`config.mk`:
```
export PLATFORM = asap7
export DESIGN_NAME = kgp_control_fsm
export DESIGN_NICKNAME = d
export VERILOG_FILES = /design/src/rtl/kgp_ctrl_pkg.sv /design/src/rtl/kgp_control_fsm_branch_cond.sv /design/src/rtl/kgp_control_fsm.sv
export SDC_FILE = /design/constraint.sdc
export NUM_CORES = 1
export LEC_CHECK = 0
export ABC_AREA = 1
export BUFFER_PORTS_ARGS = -buffer_cell BUFx2_ASAP7_75t_R
export CORE_MARGIN = 1
export CORE_UTILIZATION = 40
export CORNER = BC
export CTS_BUF_LIST = BUFx8_ASAP7_75t_R
export DETAILED_ROUTE_END_ITERATION = 16
export GPL_TIMING_DRIVEN = 0
export HOLD_SLACK_MARGIN = 12.0
export PLACE_DENSITY = 0.66
export REMOVE_ABC_BUFFERS = 1
export SYNTH_ARGS = -nofsm -noshare
export SYNTH_HDL_FRONTEND = slang
export SYNTH_SLANG_ARGS = --single-unit
```
`constraint.sdc`:
```
# times in ps, capacitances in fF
create_clock -name clk -period 610 [get_ports clk]
set_clock_uncertainty 20 [all_clocks]
set_input_delay 91.5 -clock clk [delete_from_list [all_inputs] [get_ports clk]]
set_output_delay 91.5 -clock clk [all_outputs]
set_load 1 [all_outputs]
```
`src/rtl/kgp_ctrl_pkg.sv`:
```
// Shared encodings for the KGP_RISC control unit: opcodes, ALU/branch fcodes,
// FSM states and flag bit positions.
package kgp_ctrl_pkg;

    localparam logic [2:0] OP_RTYPE = 3'b000;
    localparam logic [2:0] OP_IMM   = 3'b001;
    localparam logic [2:0] OP_LW    = 3'b010;
    localparam logic [2:0] OP_SW    = 3'b011;
    localparam logic [2:0] OP_BR    = 3'b100;

    localparam logic [3:0] FC_ADD   = 4'b0000;
    localparam logic [3:0] FC_COMP  = 4'b0001;
    localparam logic [3:0] FC_AND   = 4'b0010;
    localparam logic [3:0] FC_XOR   = 4'b0011;
    localparam logic [3:0] FC_SHLL  = 4'b0100;
    localparam logic [3:0] FC_SHRL  = 4'b0101;
    localparam logic [3:0] FC_SHLLV = 4'b0110;
    localparam logic [3:0] FC_SHRLV = 4'b0111;
    localparam logic [3:0] FC_SHRA  = 4'b1000;
    localparam logic [3:0] FC_SHRAV = 4'b1001;
    localparam logic [3:0] FC_MULT  = 4'b1010;
    localparam logic [3:0] FC_MULTU = 4'b1011;

    localparam logic [3:0] FC_ADDI  = 4'b0000;
    localparam logic [3:0] FC_COMPI = 4'b0001;

    localparam logic [3:0] BR_ALWAYS = 4'b0000;
    localparam logic [3:0] BR_Z      = 4'b0001;
    localparam logic [3:0] BR_NZ     = 4'b0010;
    localparam logic [3:0] BR_C      = 4'b0011;
    localparam logic [3:0] BR_NC     = 4'b0100;
    localparam logic [3:0] BR_S      = 4'b0101;
    localparam logic [3:0] BR_NS     = 4'b0110;
    localparam logic [3:0] BR_O      = 4'b0111;
    localparam logic [3:0] BR_NO     = 4'b1000;

    localparam int FLAG_C = 3;
    localparam int FLAG_Z = 2;
    localparam int FLAG_S = 1;
    localparam int FLAG_O = 0;

    typedef enum logic [2:0] {
        ST_IDLE,
        ST_FETCH,
        ST_DECODE,
        ST_EXEC,
        ST_MEM,
        ST_WB,
        ST_HALT
    } state_t;

    // R-type fcodes run contiguously from ADD up to MULTU; anything above traps.
    function automatic logic instr_legal(input logic [2:0] op, input logic [3:0] fc,
                                         input logic br_legal);
        case (op)
            OP_RTYPE:    return fc <= FC_MULTU;
            OP_IMM:      return fc <= FC_COMPI;
            OP_LW, OP_SW: return 1'b1;
            OP_BR:       return br_legal;
            default:     return 1'b0;
        endcase
    endfunction

endpackage

```
`src/rtl/kgp_control_fsm_branch_cond.sv`:
```
// Branch condition evaluation against the registered {C,Z,S,O} flags.
module kgp_branch_cond
    import kgp_ctrl_pkg::*;
(
    input  logic [3:0] fcode,
    input  logic [3:0] flags,
    output logic       taken,
    output logic       legal
);

    always_comb begin
        taken = 1'b0;
        legal = 1'b1;
        case (fcode)
            BR_ALWAYS: taken = 1'b1;
            BR_Z:      taken = flags[FLAG_Z];
            BR_NZ:     taken = ~flags[FLAG_Z];
            BR_C:      taken = flags[FLAG_C];
            BR_NC:     taken = ~flags[FLAG_C];
            BR_S:      taken = flags[FLAG_S];
            BR_NS:     taken = ~flags[FLAG_S];
            BR_O:      taken = flags[FLAG_O];
            BR_NO:     taken = ~flags[FLAG_O];
            default:   legal = 1'b0;
        endcase
    end

endmodule

```
`src/rtl/kgp_control_fsm.sv`:
```
// Multi-cycle control unit: fetch/decode/exec/mem/wb sequencing, PC, IR and
// architectural flag register for the KGP_RISC core.
module kgp_control_fsm
    import kgp_ctrl_pkg::*;
(
    input  logic        clk,
    input  logic        rst,
    input  logic        imem_ack,
    input  logic [31:0] imem_rdata,
    output logic        imem_req,
    output logic [31:0] pc,
    input  logic        dmem_ack,
    output logic        dmem_req,
    output logic        dmem_we,
    input  logic        alu_c,
    input  logic        alu_z,
    input  logic        alu_s,
    input  logic        alu_o,
    output logic [2:0]  alu_opcode,
    output logic [3:0]  alu_fcode,
    output logic        alu_src_imm,
    output logic [31:0] imm,
    output logic [4:0]  rs_addr,
    output logic [4:0]  rt_addr,
    output logic [4:0]  rd_addr,
    output logic        reg_we,
    output logic        reg_we_hi,
    output logic        wb_sel,
    output logic [3:0]  flags,
    output logic        halted
);

    state_t      state, state_nx;
    logic [31:0] ir;
    logic [31:0] pc_nx;
    logic        ir_load, flags_load, pc_load;
    logic        br_taken, br_legal;

    wire [2:0]  op         = ir[31:29];
    wire [3:0]  fc         = ir[28:25];
    wire [31:0] pc_plus4   = pc + 32'd4;
    wire [31:0] br_target  = pc_plus4 + {{5{ir[24]}}, ir[24:0], 2'b00};
    wire        is_sw      = (op == OP_SW);

    assign imm     = {{16{ir[15]}}, ir[15:0]};
    assign rs_addr = ir[24:20];
    assign rt_addr = ir[19:15];
    assign rd_addr = ir[14:10];

    kgp_branch_cond u_branch_cond (
        .fcode (fc),
        .flags (flags),
        .taken (br_taken),
        .legal (br_legal)
    );

    always_ff @(posedge clk or posedge rst) begin
        if (rst) begin
            state <= ST_IDLE;
            pc    <= '0;
            ir    <= '0;
            flags <= '0;
        end else begin
            state <= state_nx;
            if (ir_load)    ir    <= imem_rdata;
            if (flags_load) flags <= {alu_c, alu_z, alu_s, alu_o};
            if (pc_load)    pc    <= pc_nx;
        end
    end

    // Strobes depend only on state and ir; acks and ALU flags feed registers only.
    always_comb begin
        state_nx    = state;
        ir_load     = 1'b0;
        flags_load  = 1'b0;
        pc_load     = 1'b0;
        pc_nx       = pc_plus4;
        imem_req    = 1'b0;
        dmem_req    = 1'b0;
        dmem_we     = 1'b0;
        reg_we      = 1'b0;
        reg_we_hi   = 1'b0;
        wb_sel      = 1'b0;
        halted      = 1'b0;
        alu_opcode  = 3'b000;
        alu_fcode   = 4'b0000;
        alu_src_imm = 1'b0;
        case (state)
            ST_IDLE: state_nx = ST_FETCH;
            ST_FETCH: begin
                imem_req = 1'b1;
                if (imem_ack) begin
                    ir_load  = 1'b1;
                    state_nx = ST_DECODE;
                end
            end
            ST_DECODE: state_nx = instr_legal(op, fc, br_legal) ? ST_EXEC : ST_HALT;
            ST_EXEC: begin
                case (op)
                    OP_RTYPE, OP_IMM: begin
                        alu_opcode  = op;
                        alu_fcode   = fc;
                        alu_src_imm = (op == OP_IMM);
                        flags_load  = 1'b1;
                        state_nx    = ST_WB;
                    end
                    OP_LW, OP_SW: begin
                        alu_opcode  = OP_IMM;
                        alu_fcode   = FC_ADDI;
                        alu_src_imm = 1'b1;
                        state_nx    = ST_MEM;
                    end
                    default: begin
                        // Only branches reach here; the ALU is left idle.
                        pc_load  = 1'b1;
                        pc_nx    = br_taken ? br_target : pc_plus4;
                        state_nx = ST_FETCH;
                    end
                endcase
            end
            ST_MEM: begin
                dmem_req = 1'b1;
                dmem_we  = is_sw;
                if (dmem_ack) begin
                    if (is_sw) begin
                        pc_load  = 1'b1;
                        state_nx = ST_FETCH;
                    end else begin
                        state_nx = ST_WB;
                    end
                end
            end
            ST_WB: begin
                reg_we    = 1'b1;
                wb_sel    = (op == OP_LW);
                reg_we_hi = (op == OP_RTYPE) && (fc == FC_MULT || fc == FC_MULTU);
                pc_load   = 1'b1;
                state_nx  = ST_FETCH;
            end
            ST_HALT: halted = 1'b1;
            default: state_nx = ST_IDLE;
        endcase
    end

endmodule

```
==> results.rst, run 1 <==
.. list-table::
   :header-rows: 1

   * - Metric
     - Value
   * - Layout Nets
     - 1250
   * - Yosys synthesis warning count
     - 1
   * - Layout Cell Area excl Fill
     - 134 µm²
   * - Overall die area
     - 378 µm²
   * - Type of the tightest min-delay check
     - reg -> reg
   * - Worst rel slew slack
     - 0.160
   * - Routed length per placed instance
     - 2.21 µm
   * - Fmax
     - 2230 MHz
   * - Final setup vio count
     - 0
   * - Number of diodes added for antenna fixing
     - 0
   * - Number of global-route vias before repair
     - 8706
   * - Area of the core
     - 300 µm²
   * - Main area contributors after synthesis
     - DFFASRHQNx1_ASAP7_75t_R (22%), NAND2x1_ASAP7_75t_R (9.8%), NOR2x1_ASAP7_75t_R (9.5%)
   * - Worst-Skew Late Latency
     - 42 ps
   * - Min Clock Period, post-route
     - 447 ps
   * - Share of flip-flops with an asynchronous set or reset after synthesis
     - 1.00
   * - Result of the run
     - finished, final reports clean
   * - Violation count after the first detailed-routing iteration
     - 147
   * - Slew @ Worst Pin
     - 269 ps
   * - Post-synthesis instance area
     - 122 µm²
   * - Count of state elements after synthesis
     - 69
   * - Number of buffers inserted by port buffering
     - 133
   * - Data arrival at the endpoint of the critical path
     - 464 ps
   * - Postcts setup bufs
     - 0
   * - Slew Limit Fails
     - 0
   * - Top-level I/O count
     - 138
   * - Wire length of the first global-routing pass
     - 4570 µm
   * - Area after DPL
     - 131 µm²
   * - Length of the first detailed-routing pass in iterations
     - 4
   * - Final TNS setup
     - 0 ps
   * - Type of the worst setup path
     - reg -> reg
   * - Unrepaired setup endpoints after global routing
     - no
   * - Largest net degree at the start of global routing
     - 39
   * - Routed wire length on M3
     - 1460 µm
   * - Vias after detailed routing
     - 9447
   * - Placed Instances
     - 1325
   * - Mapped Cells
     - 1085
   * - CTS Buffer Depth
     - 2
   * - HPWL reported at the end of detailed placement
     - 2370 µm
   * - Global-route congestion overflow total
     - 0
   * - # H-tree levels
     - 3
   * - Die outline width
     - 19.4 µm
   * - Max-Cap Viols
     - 0
   * - Post-route DRC violation count
     - 0
   * - Share of synthesized area occupied by flip-flops and latches
     - 0.215
   * - Routed length on M4
     - 273 µm
   * - Number of clock sinks
     - 69
   * - Hold violation total from the final report
     - 0
   * - Post-Layout Cell Count
     - 1341
   * - Per-instance average area after synthesis
     - 0.112 µm²
   * - Required @ worst endpoint
     - 627 ps
   * - Top cell type by total area after synthesis
     - DFFASRHQNx1_ASAP7_75t_R
   * - PwrDens
     - 14200 mW/mm²
   * - CTS Hold Buffers Added
     - 0
   * - Worst ir drop on vdd
     - 2850 µV
   * - Die boundary height
     - 19.4 µm
   * - Share of the clock period used by the worst path
     - 0.734
   * - Wirelength, routed
     - 2970 µm
   * - Effective utilization at floorplan
     - 0.405
   * - Fraction of final layout cells sized beyond drive strength 1
     - 0.218
   * - Element type at the critical path start
     - flip-flop
   * - Row count
     - 64
   * - Post-CTS Resized
     - 0
   * - Crit-path max FO
     - 36
   * - Top-area cell type share of the netlist area
     - 0.215
   * - Clock root cell
     - BUFx8_ASAP7_75t_R
   * - Leakage
     - 0.0728 µW
   * - Final ANT Viol Nets
     - 0
   * - Count of cell types in the netlist
     - 37
   * - P&R area growth vs syn
     - 9.95%
   * - Gr usage total
     - 0.0951
   * - Number of buffers inserted during clock tree synthesis
     - 9
   * - RePlAce Congestion
     - 0.593
   * - CP endpoint kind
     - flip-flop
   * - Per-cell via count in the routed design
     - 7.04
   * - Main synth FF type
     - DFFASRHQNx1_ASAP7_75t_R
   * - Clock slew at reported path FFs
     - 13 ps
   * - Wire length the detailed router placed on M2
     - 1170 µm
   * - Clock tree from TritonCTS
     - built
-- Yosys cell counts (4+ instances only) --
library cell             count
NOR2x1_ASAP7_75t_R         132
NOR2x2_ASAP7_75t_R           9
DFFASRHQNx1_ASAP7_75t_R     69
INVx2_ASAP7_75t_R            5
XOR2x2_ASAP7_75t_R          35
OAI22x1_ASAP7_75t_R         10
AOI21x1_ASAP7_75t_R         83
OA21x2_ASAP7_75t_R          22
AO21x1_ASAP7_75t_R          82
AND2x2_ASAP7_75t_R          16
OA211x2_ASAP7_75t_R          4
NAND3x1_ASAP7_75t_R         32
OAI21x1_ASAP7_75t_R         92
NAND2x1_ASAP7_75t_R        136
INVx1_ASAP7_75t_R          155
NAND2x2_ASAP7_75t_R         13
AND3x1_ASAP7_75t_R          61
BUFx2_ASAP7_75t_R           86
NOR3x1_ASAP7_75t_R          12
-- critical path, stage by stage (launching register included) --
cell                     delay, ps
DFFASRHQNx1_ASAP7_75t_R         68
INVx1_ASAP7_75t_R               29
AND3x1_ASAP7_75t_R              21
AND2x2_ASAP7_75t_R              18
NAND2x1_ASAP7_75t_R             10
AND2x2_ASAP7_75t_R              65
INVx1_ASAP7_75t_R              116
OA211x2_ASAP7_75t_R             71
AO21x1_ASAP7_75t_R              17
-- where the power goes --
part           total, µW  switching (µW)  internal [µW]  leakage [µW]
Combinational       1360             823            541        0.0631
Sequential           375             113            262       0.00775
Clock                160            73.9           85.6       0.00195
-- per-layer routing --
layer  GRT usage  vias up  share of wire
M2         0.218     5248           0.39
M7             0        -              0
M6             0        0              0
M4        0.0266       76          0.092
M5        0.0188        0          0.022
M1             -     3613              -
M3         0.197      510           0.49
-- cells in the final DEF (no fill, tap or decap), types with 2 or more instances in the layout --
master | synthesis | layout
INVx1_ASAP7_75t_R | 155 | 154
NAND2x1_ASAP7_75t_R | 136 | 136
BUFx2_ASAP7_75t_R | 86 | 133
NOR2x1_ASAP7_75t_R | 132 | 132
OAI21x1_ASAP7_75t_R | 92 | 92
AOI21x1_ASAP7_75t_R | 83 | 83
AO21x1_ASAP7_75t_R | 82 | 82
DFFASRHQNx1_ASAP7_75t_R | 69 | 69
TIEHIx1_ASAP7_75t_R | 1 | 69
AND3x1_ASAP7_75t_R | 61 | 61
XOR2x2_ASAP7_75t_R | 35 | 35
NAND3x1_ASAP7_75t_R | 32 | 32
OA21x2_ASAP7_75t_R | 22 | 22
AND2x2_ASAP7_75t_R | 16 | 16
NAND2x2_ASAP7_75t_R | 13 | 13
NOR3x1_ASAP7_75t_R | 12 | 12
BUFx8_ASAP7_75t_R | 0 | 11
OAI22x1_ASAP7_75t_R | 10 | 10
NOR2x2_ASAP7_75t_R | 9 | 9
INVx2_ASAP7_75t_R | 5 | 8
OA211x2_ASAP7_75t_R | 4 | 4
TIELOx1_ASAP7_75t_R | 1 | 4
OR4x1_ASAP7_75t_R | 3 | 3
AOI22x1_ASAP7_75t_R | 3 | 3
AND4x1_ASAP7_75t_R | 2 | 2
NAND3x2_ASAP7_75t_R | 2 | 2
MAJx2_ASAP7_75t_R | 2 | 2
OR2x2_ASAP7_75t_R | 2 | 2
FAx1_ASAP7_75t_R | 2 | 2
INVx5_ASAP7_75t_R | 0 | 2
-- worst paths after layout --
path                        start     end  slack, ps  cells past startpoint
setup / recovery           ir[30]   pc[3]        163                      8
hold / removal             pc[21]  pc[21]         28                      1
setup reg to reg           ir[30]   pc[3]        163                      8
hold reg to reg            pc[21]  pc[21]         28                      1
max in group asynchronous     rst  pc[28]        444                      3
min in group asynchronous     rst   ir[1]         57                      2
-- metrics by stage --
step | hold WS [ps] | utilization | total power [µW] | setup WS [ps]
after floorplan | 24.4 | - | 1490 | 236
after global placement | 26.6 | 0.436 | 1730 | 167
after detailed placement | 27.2 | 0.437 | 1740 | 167
after CTS | 27.7 | 0.445 | 1900 | 165
after global routing | 28.4 | 0.445 | 1970 | 151
final | 28.0 | 0.445 | 1900 | 163
-- sequential cells by signal, summed over array words and instances, names as in the netlist --
register	flops
ir	32
state	3
flags	4
pc	30
-- final cells by class --
type,instances,area [µm²]
flip-flops and latches,69,26.2
well taps,128,3.73
inverters,160,7.09
clock buffers,11,1.92
fillers,1614,167
multi-input cells,761,81.2
repair buffers,134,10.0
tie cells,73,3.19
clock inverters,5,0.394
-- kinds of logic after synthesis --
| family | synth area share |
|---|---|
| other cells | 0.000719 |
| xor+xnor | 0.0462 |
| compound gates | 0.268 |
| flops | 0.215 |
| simple gates | 0.349 |
| fa+ha+maj | 0.00551 |
| buf+inv | 0.116 |
Note: power is estimated with default switching activity, not from simulation.
==> run 2, diff against run 1 <==
PLACE_DENSITY = 0.68   (was 0.66)
clock period = 390 ps   (was 610 ps; I/O delays follow)
==> run 2 against run 1 <==
  * Clock power grew 44%
  * Maximum frequency is 16% higher
  * Sequential power rose by 51%
  * Critical path depth is 8 higher
  * Via count up 1.7%
  * Sequential share of layout area shrank 0.46 points
  * Routed wire length increased by 0.78%
  * Clock-buffer cell count down 1
  * First-iteration DRC count up 14%
  * Flip-flop and latch count unchanged
  * Hold slack worse by 13 ps
  * Register-to-register slack got worse by 160 ps
  * Largest power group unchanged
==> results.rst, run 2 (same netlist as run 1, synthesis figures left out) <==
.. list-table::
   :header-rows: 1

   * - Metric
     - Value
   * - Length of the first detailed-routing pass in iterations
     - 4
   * - CP endpoint kind
     - flip-flop
   * - Wirelength, routed
     - 2990 µm
   * - Data arrival at the endpoint of the critical path
     - 392 ps
   * - Final WS setup
     - 4.55 ps
   * - Setup slack after placement
     - -54.3 ps
   * - Switching power total
     - 1590 µW
   * - Top Registers
     - ir x32, pc x30, flags x4
   * - Number of clock sinks
     - 69
   * - Area of the core
     - 300 µm²
   * - Share of the clock period used by the worst path
     - 0.988
   * - Overall die area
     - 378 µm²
   * - Type of the tightest min-delay check
     - in -> reg
   * - Wire length of the first global-routing pass
     - 4640 µm
   * - Comb pwr share
     - 0.735
   * - Largest net degree at the start of global routing
     - 39
   * - Global-route congestion overflow total
     - 0
   * - M4 usage in global routing
     - 0.0317
   * - Slew @ Worst Pin
     - 221 ps
   * - Part of the total power dissipated in sequential elements
     - 0.189
   * - Gr usage total
     - 0.0968
   * - Clock group share of total power
     - 0.077
   * - Commonest non-fill, non-tap cell in the layout
     - INVx1_ASAP7_75t_R
   * - Required @ worst endpoint
     - 397 ps
   * - RePlAce Congestion
     - 0.605
   * - Worst setup path startpoint
     - pc[3]
   * - Clock root cell
     - BUFx8_ASAP7_75t_R
   * - Top library cells by usage in the layout, fill and taps aside
     - INVx1_ASAP7_75t_R (154), BUFx2_ASAP7_75t_R (134), NOR2x1_ASAP7_75t_R (132), NAND2x1_ASAP7_75t_R (131), OAI21x1_ASAP7_75t_R (92)
   * - Routed length per placed instance
     - 2.18 µm
   * - Row count
     - 64
   * - Vias after detailed routing
     - 9610
   * - Crit-path max FO
     - 7
   * - Number of buffers inserted by port buffering
     - 133
   * - Layout Nets
     - 1282
   * - Number of buffers inserted during clock tree synthesis
     - 9
   * - Fmax
     - 2590 MHz
   * - Most Crowded Layer GR
     - M2
   * - Clock tree from TritonCTS
     - built
   * - Register ranked first by flip-flop count
     - ir
   * - Number of flip-flops under the largest register name
     - 32
   * - Effective utilization at floorplan
     - 0.405
   * - Min Clock Period, post-route
     - 385 ps
   * - Per-cell via count in the routed design
     - 7.00
   * - Final ANT Viol Nets
     - 0
   * - Max-Cap Viols
     - 0
   * - Slew Limit Fails
     - 0
   * - HPWL reported at the end of detailed placement
     - 2380 µm
   * - Hold violation total from the final report
     - 0
   * - # H-tree levels
     - 3
   * - Die outline width
     - 19.4 µm
   * - Final setup vio count
     - 0
   * - Worst-Skew Late Latency
     - 43 ps
   * - Leakage
     - 0.0768 µW
   * - Result of the run
     - finished, final reports clean
   * - Launch point of the worst reg-to-reg path
     - pc[3]
   * - Worst hold path startpoint
     - imem_rdata[24]
   * - Hold Worst Slack
     - 15.3 ps
   * - Number of diodes added for antenna fixing
     - 0
   * - Unrepaired setup endpoints after global routing
     - yes
   * - Violation count after the first detailed-routing iteration
     - 167
   * - P&R area growth vs syn
     - 12.6%
   * - Die boundary height
     - 19.4 µm
   * - Net Sw Frac
     - 0.530
   * - Number of global-route vias before repair
     - 8949
   * - PwrDens
     - 22000 mW/mm²
   * - Element type at the critical path start
     - flip-flop
   * - Cell Int Power
     - 1410 µW
   * - Type of the worst setup path
     - reg -> reg
   * - Worst ir drop on vdd
     - 4670 µV
   * - Fraction of final layout cells sized beyond drive strength 1
     - 0.242
   * - CTS Buffer Depth
     - 2
   * - Post-route DRC violation count
     - 0
   * - M2 track demand over resource
     - 0.220
   * - Clock slew at reported path FFs
     - 13 ps
   * - GR M3 Demand/Resource
     - 0.200
   * - Top-level I/O count
     - 138
   * - Worst rel slew slack
     - 0.309
run 2: path summary, 6_finish.rpt:
| check | end | slack [ps] | depth (start not counted) |
|---|---|---|---|
| worst max-delay path | pc[23] | 5 | 16 |
| worst min-delay path | ir[24] | 15 | 3 |
| worst max register to register | pc[23] | 5 | 16 |
| worst min register to register | pc[8] | 29 | 1 |
| max in group asynchronous | ir[21] | 251 | 5 |
| min in group asynchronous | ir[2] | 20 | 3 |
run 2: metrics by stage:
step	utilization	total power, µW	TNS, ps	cells	area, µm²
after detailed placement	0.438	2730	-559	1326	132
after global placement	0.436	2710	-501	1324	131
after floorplan	-	2330	0	1063	118
final	0.456	3010	0	1373	137
after global routing	0.456	3120	-10.2	1373	137
after CTS	0.450	2990	0	1356	135
run 2: final cells by class:
cell class	count	area, µm²
Inverter	160	7.13
Tap cell	128	3.73
Clock inverter	6	0.365
Clock buffer	10	1.75
Timing Repair Buffer	166	13.1
Multi-Input combinational cell	761	81.5
Sequential cell	69	26.2
Fill cell	1652	164
Tie cell	73	3.19
run 2: what timing repair did:
| action | CTS | global route |
|---|---|---|
| gates resized for setup | 4 | 4 |
| setup buffers | 13 | 17 |
| setup endpoints to repair | 29 | 33 |
| hold buffers | 1 | 0 |
| pin swaps | 2 | 5 |
| endpoints found under the hold margin | 7 | 0 |
run 2: power by group through the flow:
stage               clock (µW)  combinational [µW]  sequential [µW]
floorplan                    0                1760              570
global placement             0                2120              590
detailed placement           0                2130              592
CTS                        234                2180              571
global route               242                2310              576
finish                     231                2210              567
run 2: critical path, stage by stage, from the launching register on:
cell and delay [ps]:
DFFASRHQNx1_ASAP7_75t_R 53, NOR2x2_ASAP7_75t_R 26, NAND2x2_ASAP7_75t_R 25, NOR2x2_ASAP7_75t_R 22, NAND2x2_ASAP7_75t_R 18, NOR2x2_ASAP7_75t_R 21, NOR2x1_ASAP7_75t_R 13, OAI21x1_ASAP7_75t_R 11
NAND2x1_ASAP7_75t_R 23, NOR2x1_ASAP7_75t_R 22, NAND2x2_ASAP7_75t_R 18, NOR2x1_ASAP7_75t_R 11, NAND2x1_ASAP7_75t_R 16, NAND2x1_ASAP7_75t_R 12, XOR2x2_ASAP7_75t_R 27, NOR2x1_ASAP7_75t_R 9
OAI22x1_ASAP7_75t_R 12
run 2: per-layer routing:
metal	up-vias	routed length, µm
M5	0	61
M4	77	311
M7	-	0
M3	558	1480
M6	0	0
M1	3677	-
M2	5298	1140
